File: src/rtl/la_pipebuf_pkg.sv
// la_pipebuf_pkg: shared constants and the count-width helper for la_pipebuf.
package la_pipebuf_pkg;

   // Deepest chain the block is meant to be built with.
   localparam int LA_PIPEBUF_MAXDEPTH = 16;

   // Width needed to hold an occupancy of 0..depth.
   function automatic int count_width(input int depth);
      return $clog2(depth + 1);
   endfunction

endpackage

File: src/rtl/la_pipebuf_if.sv
// la_pipebuf_if: valid/ready handshake on both sides of the buffer plus the
// occupancy count. The buffer itself takes the slave view.
interface la_pipebuf_if
   import la_pipebuf_pkg::*;
#(
   parameter int DW    = 8,
   parameter int DEPTH = 2
);
   localparam int CW = count_width(DEPTH);

   logic          in_valid;
   logic [DW-1:0] in_data;
   logic          in_ready;
   logic          out_valid;
   logic [DW-1:0] out_data;
   logic          out_ready;
   logic [CW-1:0] count;

   modport master (
      output in_valid, in_data, out_ready,
      input  in_ready, out_valid, out_data, count
   );

   modport slave (
      input  in_valid, in_data, out_ready,
      output in_ready, out_valid, out_data, count
   );
endinterface

File: src/rtl/la_pipebuf_stage.sv
// la_pipebuf_stage: one register slot of the chain (valid bit + data word).
// load brings a new word in; unload lets the held word leave with no
// replacement. load wins when both happen on the same edge.
module la_pipebuf_stage
   import la_pipebuf_pkg::*;
#(
   parameter int DW = 8
) (
   input  logic          clk,
   input  logic          nreset,
   input  logic          flush,
   input  logic          load,
   input  logic          unload,
   input  logic [DW-1:0] d,
   output logic          valid,
   output logic [DW-1:0] data
);

   // Slot state; reset beats flush, flush beats any transfer.
   always_ff @(posedge clk) begin
      if (!nreset) begin
         valid <= 1'b0;
         data  <= '0;
      end else begin
         if (flush)       valid <= 1'b0;
         else if (load)   valid <= 1'b1;
         else if (unload) valid <= 1'b0;
         if (load) data <= d;
      end
   end

endmodule

File: src/rtl/la_pipebuf.sv
// la_pipebuf: DEPTH-stage valid/ready pipeline buffer with collapsing bubbles
// and a registered occupancy count.
// Optional feature: define LA_PIPEBUF_CLEAR_EN to make the clear input flush
// all stages; otherwise clear is ignored and no flush logic exists.
module la_pipebuf
   import la_pipebuf_pkg::*;
#(
   parameter     PROP  = "DEFAULT",
   parameter int DW    = 8,
   parameter int DEPTH = 2
) (
   input logic         clk,
   input logic         nreset,
   input logic         clear,
   la_pipebuf_if.slave bus
);
   localparam int CW = count_width(DEPTH);

   logic          flush;
   logic          in_xfer;
   logic          out_xfer;
   logic [CW-1:0] cnt;

`ifdef LA_PIPEBUF_CLEAR_EN
   assign flush = clear;
`else
   logic unused_clear;
   assign unused_clear = clear;
   assign flush        = 1'b0;
`endif

   // Each stage advances when it is empty or the stage after it is taking its
   // word; the ready path therefore ripples back from out_ready to in_ready.
   for (genvar k = 0; k < DEPTH; k++) begin : stg
      logic          v, up_valid, dn_ready, adv;
      logic [DW-1:0] q, up_data;

      if (k == 0) begin : g_src
         assign up_valid = bus.in_valid & ~flush;
         assign up_data  = bus.in_data;
      end else begin : g_src
         assign up_valid = stg[k-1].v;
         assign up_data  = stg[k-1].q;
      end

      if (k == DEPTH - 1) begin : g_dst
         assign dn_ready = bus.out_ready;
      end else begin : g_dst
         assign dn_ready = stg[k+1].adv;
      end

      assign adv = ~v | dn_ready;

      la_pipebuf_stage #(.DW(DW)) u_stage (
         .clk    (clk),
         .nreset (nreset),
         .flush  (flush),
         .load   (adv & up_valid),
         .unload (v & dn_ready),
         .d      (up_data),
         .valid  (v),
         .data   (q)
      );
   end

   assign bus.in_ready  = stg[0].adv & ~flush;
   assign bus.out_valid = stg[DEPTH-1].v;
   assign bus.out_data  = stg[DEPTH-1].q;

   assign in_xfer  = bus.in_valid & bus.in_ready;
   assign out_xfer = bus.out_valid & bus.out_ready;

   // Occupancy: +1 on input-only, -1 on output-only, hold otherwise.
   always_ff @(posedge clk) begin
      if (!nreset)                 cnt <= '0;
      else if (flush)              cnt <= '0;
      else if (in_xfer & ~out_xfer) cnt <= cnt + CW'(1);
      else if (~in_xfer & out_xfer) cnt <= cnt - CW'(1);
   end

   assign bus.count = cnt;

endmodule
File: src/flat_wrapper.sv
// flat-port wrapper written by rule: the top's interface ports become plain ports
module la_pipebuf_flat import la_pipebuf_pkg::*;
#(
   parameter     PROP  = "       ",
   parameter int DW    = 8,
   parameter int DEPTH = 2
)
  (clk, nreset, clear, bus_in_valid, bus_in_data, bus_out_ready, bus_in_ready, bus_out_valid, bus_out_data, bus_count);
  la_pipebuf_if #(.DW(DW), .DEPTH(DEPTH)) bus_i ();
  input logic clk;
  input logic nreset;
  input logic clear;
  input wire logic [$bits(bus_i.in_valid)-1:0] bus_in_valid;
  input wire logic [$bits(bus_i.in_data)-1:0] bus_in_data;
  input wire logic [$bits(bus_i.out_ready)-1:0] bus_out_ready;
  output wire logic [$bits(bus_i.in_ready)-1:0] bus_in_ready;
  output wire logic [$bits(bus_i.out_valid)-1:0] bus_out_valid;
  output wire logic [$bits(bus_i.out_data)-1:0] bus_out_data;
  output wire logic [$bits(bus_i.count)-1:0] bus_count;
  assign bus_i.in_valid = bus_in_valid;
  assign bus_i.in_data = bus_in_data;
  assign bus_i.out_ready = bus_out_ready;
  assign bus_in_ready = bus_i.in_ready;
  assign bus_out_valid = bus_i.out_valid;
  assign bus_out_data = bus_i.out_data;
  assign bus_count = bus_i.count;
  la_pipebuf #(.PROP(PROP), .DW(DW), .DEPTH(DEPTH)) u_core (.clk(clk), .nreset(nreset), .clear(clear), .bus(bus_i));
endmodule
File: config.mk
export PLATFORM = asap7
export DESIGN_NAME = la_pipebuf_flat
export DESIGN_NICKNAME = d
export VERILOG_FILES = /design/src/rtl/la_pipebuf_pkg.sv /design/src/rtl/la_pipebuf_if.sv /design/src/rtl/la_pipebuf_stage.sv /design/src/rtl/la_pipebuf.sv /design/src/flat_wrapper.sv
export SDC_FILE = /design/constraint.sdc
export NUM_CORES = 1
export LEC_CHECK = 0
export ABC_AREA = 1
export BUFFER_PORTS_ARGS = -buffer_cell BUFx2_ASAP7_75t_R
export CELL_PAD_IN_SITES_DETAIL_PLACEMENT = 1
export CELL_PAD_IN_SITES_GLOBAL_PLACEMENT = 1
export CORE_MARGIN = 2
export CORE_UTILIZATION = 30
export CORNER = TC
export CTS_CLUSTER_SIZE = 24
export DETAILED_ROUTE_END_ITERATION = 7
export GPL_TIMING_DRIVEN = 0
export PLACE_DENSITY = 0.62
export SKIP_CTS_REPAIR_TIMING = 1
export SLEW_MARGIN = 5
export SYNTH_ARGS = -nofsm -noshare
export SYNTH_HDL_FRONTEND = slang
export SYNTH_HIERARCHICAL = 1
export SYNTH_MINIMUM_KEEP_SIZE = 0
export SYNTH_SLANG_ARGS = --single-unit
export TNS_END_PERCENT = 5
File: constraint.sdc
# times in ps, capacitances in fF
create_clock -name clk -period 230 [get_ports clk]
set_clock_uncertainty 5 [all_clocks]
set_input_delay 46 -clock clk [delete_from_list [all_inputs] [get_ports clk]]
set_output_delay 46 -clock clk [all_outputs]
set_load 5 [all_outputs]
==> metrics.cfg, run 1 <==
[synth]
synth_top_cell_by_area = DFFHQNx1
syn_area_um2 = 18.3
synth_top_area_share = 0.318
ys_ff_latch = 20
yosys-top-cells-area = DFFHQNx1 (32%), NOR2x2 (27%), OAI21x1 (12%), INVx1 (6.7%), CKINVDCx16 (4.8%)
yosysSeqAreaShare = 0.318
synth.distinct_cells = 17
avgSynthCellArea_um2 = 0.140
yosysWarningCount = 35
syn_inst = 131

[final_layout]
nets = 177
areaGrowthSynthToFinish_pct = 22.2
diodes = 0
stdcell_count = 219
fill_cells = 362
drive_above_1_share = 0.472
fin_util = 0.384

[die]
start_util = 0.314
fp.dieH_um = 11.8
coreArea_um2 = 58.4
fp.dieArea_um2 = 140
num_rows = 28
io_pins = 25
fp.dieW_um = 11.8

[timing]
rsz0062_at_grt = yes
setup_ws_ps = -1.34
hold_viol_final = 0
period_needed_ps = 231
slew_viol_final = 0
fin_setup_tns_ps = -1.34
setup_viol = 1
period_share = 1.01
max_freq_mhz = 4320
fin_hold_ws_ps = 10.8
tightest_slew_ps = 54.9
max_slew_margin = 0.828

[critical_path]
crit_fanout = 3
startpoint_type = register
critPathRequiredTime_ps = 179
worstSetupEndpointType = output pin
arrival_ps = 180
crit_type = register to output pin

[clock_tree]
clkLatencyLatePin_ps = 47
cts_buffer_depth = 2
cts-root-buf = BUFx2
htree_levels = 1
clkSlewWorstSetupHoldPaths_ps = 35
cts_tree = built
clkSinkCount = 20
cts_buffers = 3

[global_routing]
grt_max_degree = 12
grt_remaining_overflow = 0
grt_pass1_wl_um = 476
grt_pass1_vias = 1046
track_usage = 0.0275

[detailed_routing]
drt-total-wl_um = 282
first_pass_iters = 2
wl_per_cell_um = 1.29
vias = 976
postRouteAntennaNets = 0
via_per_inst = 4.46
drc_errors = 0
dr.first_iter.drc_count = 7

[placed_design]
gp_congestion = 0.509
numPortBuffers = 23
dp_cells = 211
hpwl_um = 255

[job]
cap_violations = 0

[pwr]
power_density_mw_per_mm2 = 10400
p_leak_nw = 19.0
ir_drop_mv = 1.87

[status]
violations = setup timing
status = finished, violations left

[worst_hold_path]
hold_class = primary input to register

-- worst paths after layout --
| kind | from | endpoint | slack (ps) | cells past startpoint |
|---|---|---|---|---|
| hold / removal | bus_in_data[7] | u_core/stg[0].u_stage/data[7]$_SDFFE_PN0P_ | 11 | 3 |
| setup reg to reg | u_core/stg[1].u_stage/valid$_SDFFE_PP0P_ | u_core/stg[0].u_stage/data[4]$_SDFFE_PN0P_ | 6 | 9 |
| hold reg to reg | u_core/stg[1].u_stage/data[1]$_SDFFE_PN0P_ | u_core/stg[1].u_stage/data[1]$_SDFFE_PN0P_ | 62 | 3 |
| setup / recovery | u_core/stg[1].u_stage/valid$_SDFFE_PP0P_ | bus_in_ready | -1 | 5 |
-- critical path, stage by stage (launching register included) --
cell and delay [ps]:
DFFHQNx1 59, INVx2 13, INVx2 11, NOR2x2 12, NAND2x1 12, BUFx3 25
-- area by class of cell --
class	instances	area [um^2]	area share
plain buffers	4	0.758	0.0338
multi-input cells	73	9.43	0.421
repair buffers	27	2.04	0.0911
clock buffers	4	0.335	0.0150
flip-flops and latches	20	5.83	0.260
inverters	33	2.29	0.102
well taps	56	1.63	0.0729
tie cells	2	0.0875	0.00390
-- cells by family after synthesis --
kind of cell	share of synthesized area
and+or+nand+nor	0.343
AOI/OAI and AO/OA	0.153
xor gates and xnor gates	0.0183
other	0.00238
buffers and inverters	0.165
DFF	0.318
-- report_power, final --
group	switching (mW)	total, mW	leakage [nW]	internal (mW)
clock network	0.0320	0.0534	0.341	0.0214
logic	0.0437	0.0673	14.1	0.0235
registers	0.00218	0.112	4.50	0.110
-- registers in the layout, summed over array words and instances (netlist names) --
register,cells
u_core/stg.u_stage/data,16
u_core/bus.count,2
u_core/stg.u_stage/valid,2
-- metal layers --
metal | global-route usage | routed length, um | up-vias
M6 | 0 | 0 | 0
M1 | - | - | 441
M3 | 0.0519 | 133 | 27
M5 | 0.0211 | 25 | 0
M2 | 0.0529 | 105 | 490
M7 | 0 | 0 | -
M4 | 0.00982 | 17 | 18
-- Yosys cell counts, drive strengths merged --
master,number
BUF,4
OAI21,19
XNOR2,1
CKINVDC,2
DFFHQN,20
NOR2,35
NAND3,1
XOR2,1
AND2,1
TIELO,1
NOR3,1
NAND2,9
INV,31
AOI21,5
-- cells in the final DEF (no fill, tap or decap), drive strengths merged --
| cell | netlist | final |
|---|---|---|
| NOR2 | 35 | 35 |
| NAND2 | 9 | 9 |
| AND2 | 1 | 1 |
| NAND3 | 1 | 1 |
| INV | 31 | 31 |
| TIELO | 1 | 2 |
| BUF | 4 | 35 |
| NOR3 | 1 | 1 |
| AOI21 | 5 | 5 |
| CKINVDC | 2 | 2 |
| DFFHQN | 20 | 20 |
| XNOR2 | 1 | 1 |
| XOR2 | 1 | 1 |
| OAI21 | 19 | 19 |
-- through the flow --
stage	power, mW	instance area (um^2)	worst slack, ps
finish	0.233	22.4	-1.34
global route	0.241	22.4	-10.7
CTS	0.235	22.0	-18.1
detailed placement	0.184	21.7	13.4
global placement	0.183	21.7	12.7
floorplan	0.171	18.4	11.9
Note: power is estimated with default switching activity, not from simulation.
==> inputs of run 2 (changes only) <==
--- a/config.mk
+++ b/config.mk
@@ -15,7 +15,7 @@
 export CTS_CLUSTER_SIZE = 24
 export DETAILED_ROUTE_END_ITERATION = 7
 export GPL_TIMING_DRIVEN = 0
-export PLACE_DENSITY = 0.62
+export PLACE_DENSITY = 0.64
 export SKIP_CTS_REPAIR_TIMING = 1
 export SLEW_MARGIN = 5
 export SYNTH_ARGS = -nofsm -noshare
==> constraint.sdc (replaced) <==
# times in ps, capacitances in fF
create_clock -name clk -period 195 [get_ports clk]
set_clock_uncertainty 5 [all_clocks]
set_input_delay 39 -clock clk [delete_from_list [all_inputs] [get_ports clk]]
set_output_delay 39 -clock clk [all_outputs]
set_load 5 [all_outputs]
==> run 2 against run 1 <==
Effect of this change:
- the flow still finishes with violations (setup timing)
- sequential power rose by 19%
- critical path depth did not move
- worst setup slack lost 30 ps
- clock power is 4.7% lower
- first-iteration DRC count rose to 4.4 times the previous value
- die area did not move
- total power rose by 14%
- largest power group unchanged
==> metrics.cfg, run 2 (synthesized netlist as in run 1, its figures left out) <==
[status]
status = finished, violations left  ; unchanged
violations = setup timing  ; unchanged

[pwr]
ir_drop_mv = 2.37  ; was 1.87 mV
cell_internal_pwr_mw = 0.176  ; was 0.155 mW
combPwrFrac = 0.309  ; was 0.289
power_density_mw_per_mm2 = 11800  ; was 10400 mW/mm^2
switching_share = 0.338  ; was 0.335
p_leak_nw = 19.3  ; was 19.0 nW
clockPowerShare = 0.192  ; was 0.230
seqPwrFrac = 0.500  ; was 0.481
p_sw_mw = 0.0898  ; was 0.0779 mW

[placed_design]
gp_congestion = 0.511  ; was 0.509
numPortBuffers = 23  ; unchanged
place_ws_ps = -23.3  ; was 13.4 ps
hpwl_um = 262  ; was 255 um

[clock_tree]
cts-root-buf = BUFx2  ; unchanged
cts_buffer_depth = 2  ; unchanged
htree_levels = 1  ; unchanged
clkSinkCount = 20  ; unchanged
clkLatencyLatePin_ps = 45  ; was 47 ps
clkSlewWorstSetupHoldPaths_ps = 32  ; was 35 ps
cts_buffers = 3  ; unchanged
cts_tree = built  ; unchanged

[global_routing]
track_usage = 0.0281  ; was 0.0275
grt_max_degree = 11  ; was 12
grt_pass1_vias = 1062  ; was 1046
grt_pass1_wl_um = 496  ; was 476 um
grt_remaining_overflow = 0  ; unchanged

[worst_hold_path]
hold_class = primary input to register  ; unchanged

[detailed_routing]
first_pass_iters = 3  ; was 2
vias = 967  ; was 976
dr.first_iter.drc_count = 31  ; was 7
postRouteAntennaNets = 0  ; unchanged
via_per_inst = 4.48  ; was 4.46
wl_per_cell_um = 1.34  ; was 1.29 um
drt-total-wl_um = 289  ; was 282 um
drc_errors = 0  ; unchanged

[final_layout]
seqCellArea_um2 = 5.83  ; unchanged
nets = 175  ; was 177
diodes = 0  ; unchanged
top_register = u_core/stg.u_stage/data  ; unchanged
final_cell_mix = NOR2x2 (34), INVx1 (24), DFFHQNx1 (20), OAI21x1 (19), BUFx2 (17)  ; was NOR2x2 (34), INVx1 (27), BUFx2 (25), DFFHQNx1 (20), OAI21x1 (19)
multi_input_area_um2 = 9.43  ; unchanged
fill_cells = 371  ; was 362
drive_above_1_share = 0.481  ; was 0.472
fin_util = 0.384  ; unchanged
layout_commonest_cell = NOR2x2  ; unchanged
areaGrowthSynthToFinish_pct = 22.2  ; unchanged
largest_reg_flops = 16  ; unchanged

[die]
fp.dieArea_um2 = 140  ; unchanged
num_rows = 28  ; unchanged
fp.dieH_um = 11.8  ; unchanged
coreArea_um2 = 58.4  ; unchanged
start_util = 0.314  ; unchanged
io_pins = 25  ; unchanged
fp.dieW_um = 11.8  ; unchanged

[timing]
rsz0062_at_grt = yes  ; unchanged
setup_viol = 23  ; was 1
period_needed_ps = 226
tightest_slew_ps = 55.0  ; was 54.9 ps
hold_viol_final = 0  ; unchanged
period_share = 1.16
setup_ws_ps = -31.3  ; was -1.34 ps
slew_viol_final = 0  ; unchanged
max_slew_margin = 0.828  ; about the same
max_freq_mhz = 4420

[critical_path]
crit_type = register to output pin  ; unchanged
critPathRequiredTime_ps = 151  ; was 179 ps
startpoint_type = register  ; unchanged
worstSetupEndpointType = output pin  ; unchanged
crit_fanout = 3  ; unchanged
reg2reg_slack_ps = -22  ; was 6 ps
arrival_ps = 182  ; was 180 ps

[job]
cap_violations = 0  ; unchanged

-- run 2: cell types whose count changed in the layout (fill, tap and decap cells not counted) --
| cell | delta |
|---|---|
| BUFx2 | -8 |
| BUFx3 | +4 |
| BUFx4f | -1 |
| BUFx6f | +2 |
| INVx1 | -3 |
| INVx2 | +2 |
| INVx3 | +1 |
-- run 2: per-layer routing --
metal / share of wire / track usage / wire, um / vias up
M4: 0.059 / 0.0104 / 17 / 17
M6: 0 / 0 / 0 / 0
M2: 0.35 / 0.0547 / 101 / 487
M1: - / - / - / 435
M5: 0.062 / 0.0172 / 18 / 2
M7: 0 / 0 / 0 / -
M3: 0.52 / 0.0554 / 151 / 26
-- run 2: path summary, 6_finish.rpt --
path / start / end / cells past startpoint
setup / recovery: u_core/stg[1].u_stage/valid$_SDFFE_PP0P_ / bus_in_ready / 5
hold / removal: bus_in_data[7] / u_core/stg[0].u_stage/data[7]$_SDFFE_PN0P_ / 3
setup reg to reg: u_core/stg[1].u_stage/valid$_SDFFE_PP0P_ / u_core/bus.count[1]$_SDFFE_PN0P_ / 6
hold reg to reg: u_core/stg[1].u_stage/data[4]$_SDFFE_PN0P_ / u_core/stg[1].u_stage/data[4]$_SDFFE_PN0P_ / 3
-- run 2: cell type report --
cell class,count,share of cell area
multi-input combinational,73,0.421
sequential,20,0.260
tap,56,0.0729
buffer,4,0.0338
inverter,33,0.105
tie,2,0.00390
timing repair buffer,25,0.0937
clock buffer,3,0.00976
-- run 2: power by group through the flow --
stage | clock network (mW) | registers (mW) | logic (mW)
floorplan | 0 | 0.137 | 0.0648
global placement | 0 | 0.137 | 0.0783
detailed placement | 0 | 0.138 | 0.0799
CTS | 0.0519 | 0.132 | 0.0801
global route | 0.0561 | 0.133 | 0.0860
finish | 0.0509 | 0.133 | 0.0819
-- run 2: per-stage QoR --
step | hold WS, ps | cells | TNS [ps] | instance area [um^2] | power (mW)
after floorplan | 35.8 | 132 | -321 | 18.4 | 0.202
after global placement | 61.3 | 211 | -356 | 21.7 | 0.216
after detailed placement | 62.1 | 211 | -369 | 21.7 | 0.218
after CTS | 5.58 | 214 | -434 | 21.9 | 0.264
after global routing | 4.10 | 216 | -573 | 22.4 | 0.275
final | 6.62 | 216 | -329 | 22.4 | 0.265
-- run 2: worst max-delay path: stages, from the launching register on --
cell and delay (ps):
DFFHQNx1 62, INVx3 12, INVx2 11, NOR2x2 13
NAND2x1 13, BUFx3 25
==> inputs of run 3 (changes only) <==
--- a/config.mk
+++ b/config.mk
@@ -6,7 +6,6 @@
 export NUM_CORES = 1
 export LEC_CHECK = 0
 export ABC_AREA = 1
-export BUFFER_PORTS_ARGS = -buffer_cell BUFx2_ASAP7_75t_R
 export CELL_PAD_IN_SITES_DETAIL_PLACEMENT = 1
 export CELL_PAD_IN_SITES_GLOBAL_PLACEMENT = 1
 export CORE_MARGIN = 2
@@ -14,8 +13,9 @@
 export CORNER = TC
 export CTS_CLUSTER_SIZE = 24
 export DETAILED_ROUTE_END_ITERATION = 7
+export DONT_BUFFER_PORTS = 1
 export GPL_TIMING_DRIVEN = 0
-export PLACE_DENSITY = 0.64
+export PLACE_DENSITY = 0.59
 export SKIP_CTS_REPAIR_TIMING = 1
 export SLEW_MARGIN = 5
 export SYNTH_ARGS = -nofsm -noshare
==> run 3 against run 2 <==
Effect of this change:
- the flow finishes with violations (hold timing, setup timing)
- clock power increased by 25%
- worst setup slack got worse by 4.0 ps
- die area stayed put
- final area decreased by 3.8%
- critical path depth up 3
- critical endpoint is now u_core/stg[0].u_stage/data[1]$_SDFFE_PN0P_
==> metrics.cfg, run 3 (synthesized netlist as in run 1, its figures left out) <==
[status]
status = finished, violations left  ; unchanged
violations = hold timing, setup timing  ; was setup timing

[pwr]
p_leak_nw = 17.4  ; was 19.3 nW
seqPwrFrac = 0.488  ; was 0.500
combPwrFrac = 0.277  ; was 0.309
switching_share = 0.338  ; about the same
cell_internal_pwr_mw = 0.180  ; was 0.176 mW
total_power_mw = 0.272  ; was 0.265 mW
ir_drop_mv = 2.54  ; was 2.37 mV
power_density_mw_per_mm2 = 12600  ; was 11800 mW/mm^2
clockPowerShare = 0.235  ; was 0.192
p_sw_mw = 0.0917  ; was 0.0898 mW

[placed_design]
gp_congestion = 0.503  ; was 0.511
hpwl_um = 246  ; was 262 um
numPortBuffers = 0  ; was 23

[clock_tree]
htree_levels = 1  ; unchanged
cts-root-buf = BUFx2  ; unchanged
cts_tree = built  ; unchanged
clkSinkCount = 20  ; unchanged
cts_buffers = 3  ; unchanged
clkLatencyLatePin_ps = 46  ; was 45 ps
clkSlewWorstSetupHoldPaths_ps = 37  ; was 32 ps
cts_buffer_depth = 2  ; unchanged

[die]
fp.dieW_um = 11.8  ; unchanged
fp.dieArea_um2 = 140  ; unchanged
num_rows = 28  ; unchanged
io_pins = 25  ; unchanged
fp.dieH_um = 11.8  ; unchanged
coreArea_um2 = 58.4  ; unchanged
start_util = 0.314  ; unchanged

[critical_path]
slowest_delay_ps = 62  ; about the same
critPathLaunch = u_core/stg[1].u_stage/valid$_SDFFE_PP0P_  ; unchanged
critPathRequiredTime_ps = 227  ; was 151 ps
startpoint_type = register  ; unchanged
crit_fanout = 6  ; was 3
worstSetupEndpointType = register  ; was output pin
crit_type = register to register  ; was register to output pin
arrival_ps = 262  ; was 182 ps
crit_family = buffers and inverters  ; was flip-flops
cp_common_cell = NOR2x2
r2r_start = u_core/stg[1].u_stage/valid$_SDFFE_PP0P_  ; unchanged
slowest_stage = DFFHQNx1  ; unchanged
path_buf_inv = 4  ; was 3
crit_path_cell_trace = INVx3 > INVx3 > NOR2x2 > AOI21x1 > BUFx12 > INVx8 > NOR2x2 > NOR2x2  ; was INVx3 > INVx2 > NOR2x2 > NAND2x1 > BUFx3

[final_layout]
drive_above_1_share = 0.450  ; was 0.481
largest_reg_flops = 16  ; unchanged
layout_commonest_cell = NOR2x2  ; unchanged
top_register = u_core/stg.u_stage/data  ; unchanged
seqCellArea_um2 = 5.83  ; unchanged
final_cell_mix = NOR2x2 (34), INVx1 (24), DFFHQNx1 (20), OAI21x1 (19), BUFx2 (12)  ; was NOR2x2 (34), INVx1 (24), DFFHQNx1 (20), OAI21x1 (19), BUFx2 (17)
nets = 163  ; was 175
areaGrowthSynthToFinish_pct = 17.5  ; was 22.2%
fin_util = 0.369  ; was 0.384
fill_cells = 344  ; was 371
diodes = 0  ; unchanged
multi_input_area_um2 = 9.49  ; was 9.43 um^2

[detailed_routing]
drt-total-wl_um = 289  ; unchanged
via_per_inst = 4.49  ; was 4.48
first_pass_iters = 2  ; was 3
postRouteAntennaNets = 0  ; unchanged
drc_errors = 0  ; unchanged
vias = 920  ; was 967
wl_per_cell_um = 1.41  ; was 1.34 um
dr.first_iter.drc_count = 12  ; was 31

[timing]
slew_viol_final = 0  ; unchanged
max_slew_margin = 0.806  ; was 0.828
fin_setup_tns_ps = -614  ; was -329 ps
tightest_slew_ps = 62.1  ; was 55.0 ps
hold_viol_final = 1  ; was 0
period_share = 1.18  ; was 1.16
max_freq_mhz = 4340  ; was 4420 MHz
setup_ws_ps = -35.3  ; was -31.3 ps
setup_viol = 21  ; was 23
period_needed_ps = 230  ; was 226 ps
rsz0062_at_grt = yes  ; unchanged
fin_hold_ws_ps = -16.7  ; was 6.62 ps

[job]
cap_violations = 0  ; unchanged

[worst_hold_path]
hp-start = bus_in_data[2]  ; was bus_in_data[7]
hold_class = primary input to register  ; unchanged

[global_routing]
grt_remaining_overflow = 0  ; unchanged
grt_max_degree = 12  ; was 11
grt_pass1_vias = 948  ; was 1062
track_usage = 0.0266  ; was 0.0281
grt_pass1_wl_um = 464  ; was 496 um

==> run 3: power by group through the flow <==
stage / clock network, mW / logic, mW / registers, mW
after floorplan: 0 / 0.0648 / 0.137
after CTS: 0.0655 / 0.0697 / 0.132
after global routing: 0.0678 / 0.0792 / 0.133
after global placement: 0 / 0.0683 / 0.137
after detailed placement: 0 / 0.0695 / 0.137
final: 0.0638 / 0.0753 / 0.132
==> run 3: metrics by stage <==
stage	std cells	instance area (um^2)	setup WS, ps
floorplan	132	18.4	-19.9
global placement	188	20.0	-32.9
detailed placement	188	20.0	-33.5
CTS	192	20.4	-44.6
global route	205	21.5	-45.6
finish	205	21.5	-35.3
==> run 3: area by class of cell <==
type                       count  area share
tap                           56      0.0758
buffer                         4      0.0338
tie                            2     0.00406
multi-input combinational     73       0.440
sequential                    20       0.271
clock buffer                   4      0.0156
timing repair buffer          12      0.0433
timing repair inverter         1     0.00677
inverter                      33       0.110
==> run 3: worst paths after layout <==
| check | end | slack [ps] | depth (start not counted) |
|---|---|---|---|
| worst max-delay path | u_core/stg[0].u_stage/data[1]$_SDFFE_PN0P_ | -35 | 8 |
| worst min-delay path | u_core/stg[0].u_stage/data[2]$_SDFFE_PN0P_ | -17 | 2 |
| worst max register to register | u_core/stg[0].u_stage/data[1]$_SDFFE_PN0P_ | -35 | 8 |
| worst min register to register | u_core/stg[1].u_stage/data[3]$_SDFFE_PN0P_ | 63 | 3 |
==> run 3: per-layer routing <==
layer	GRT usage	routed length, um
M2	0.0511	107
M3	0.0519	143
M7	0	0
M5	0.0178	24
M4	0.0101	14
M6	0	0
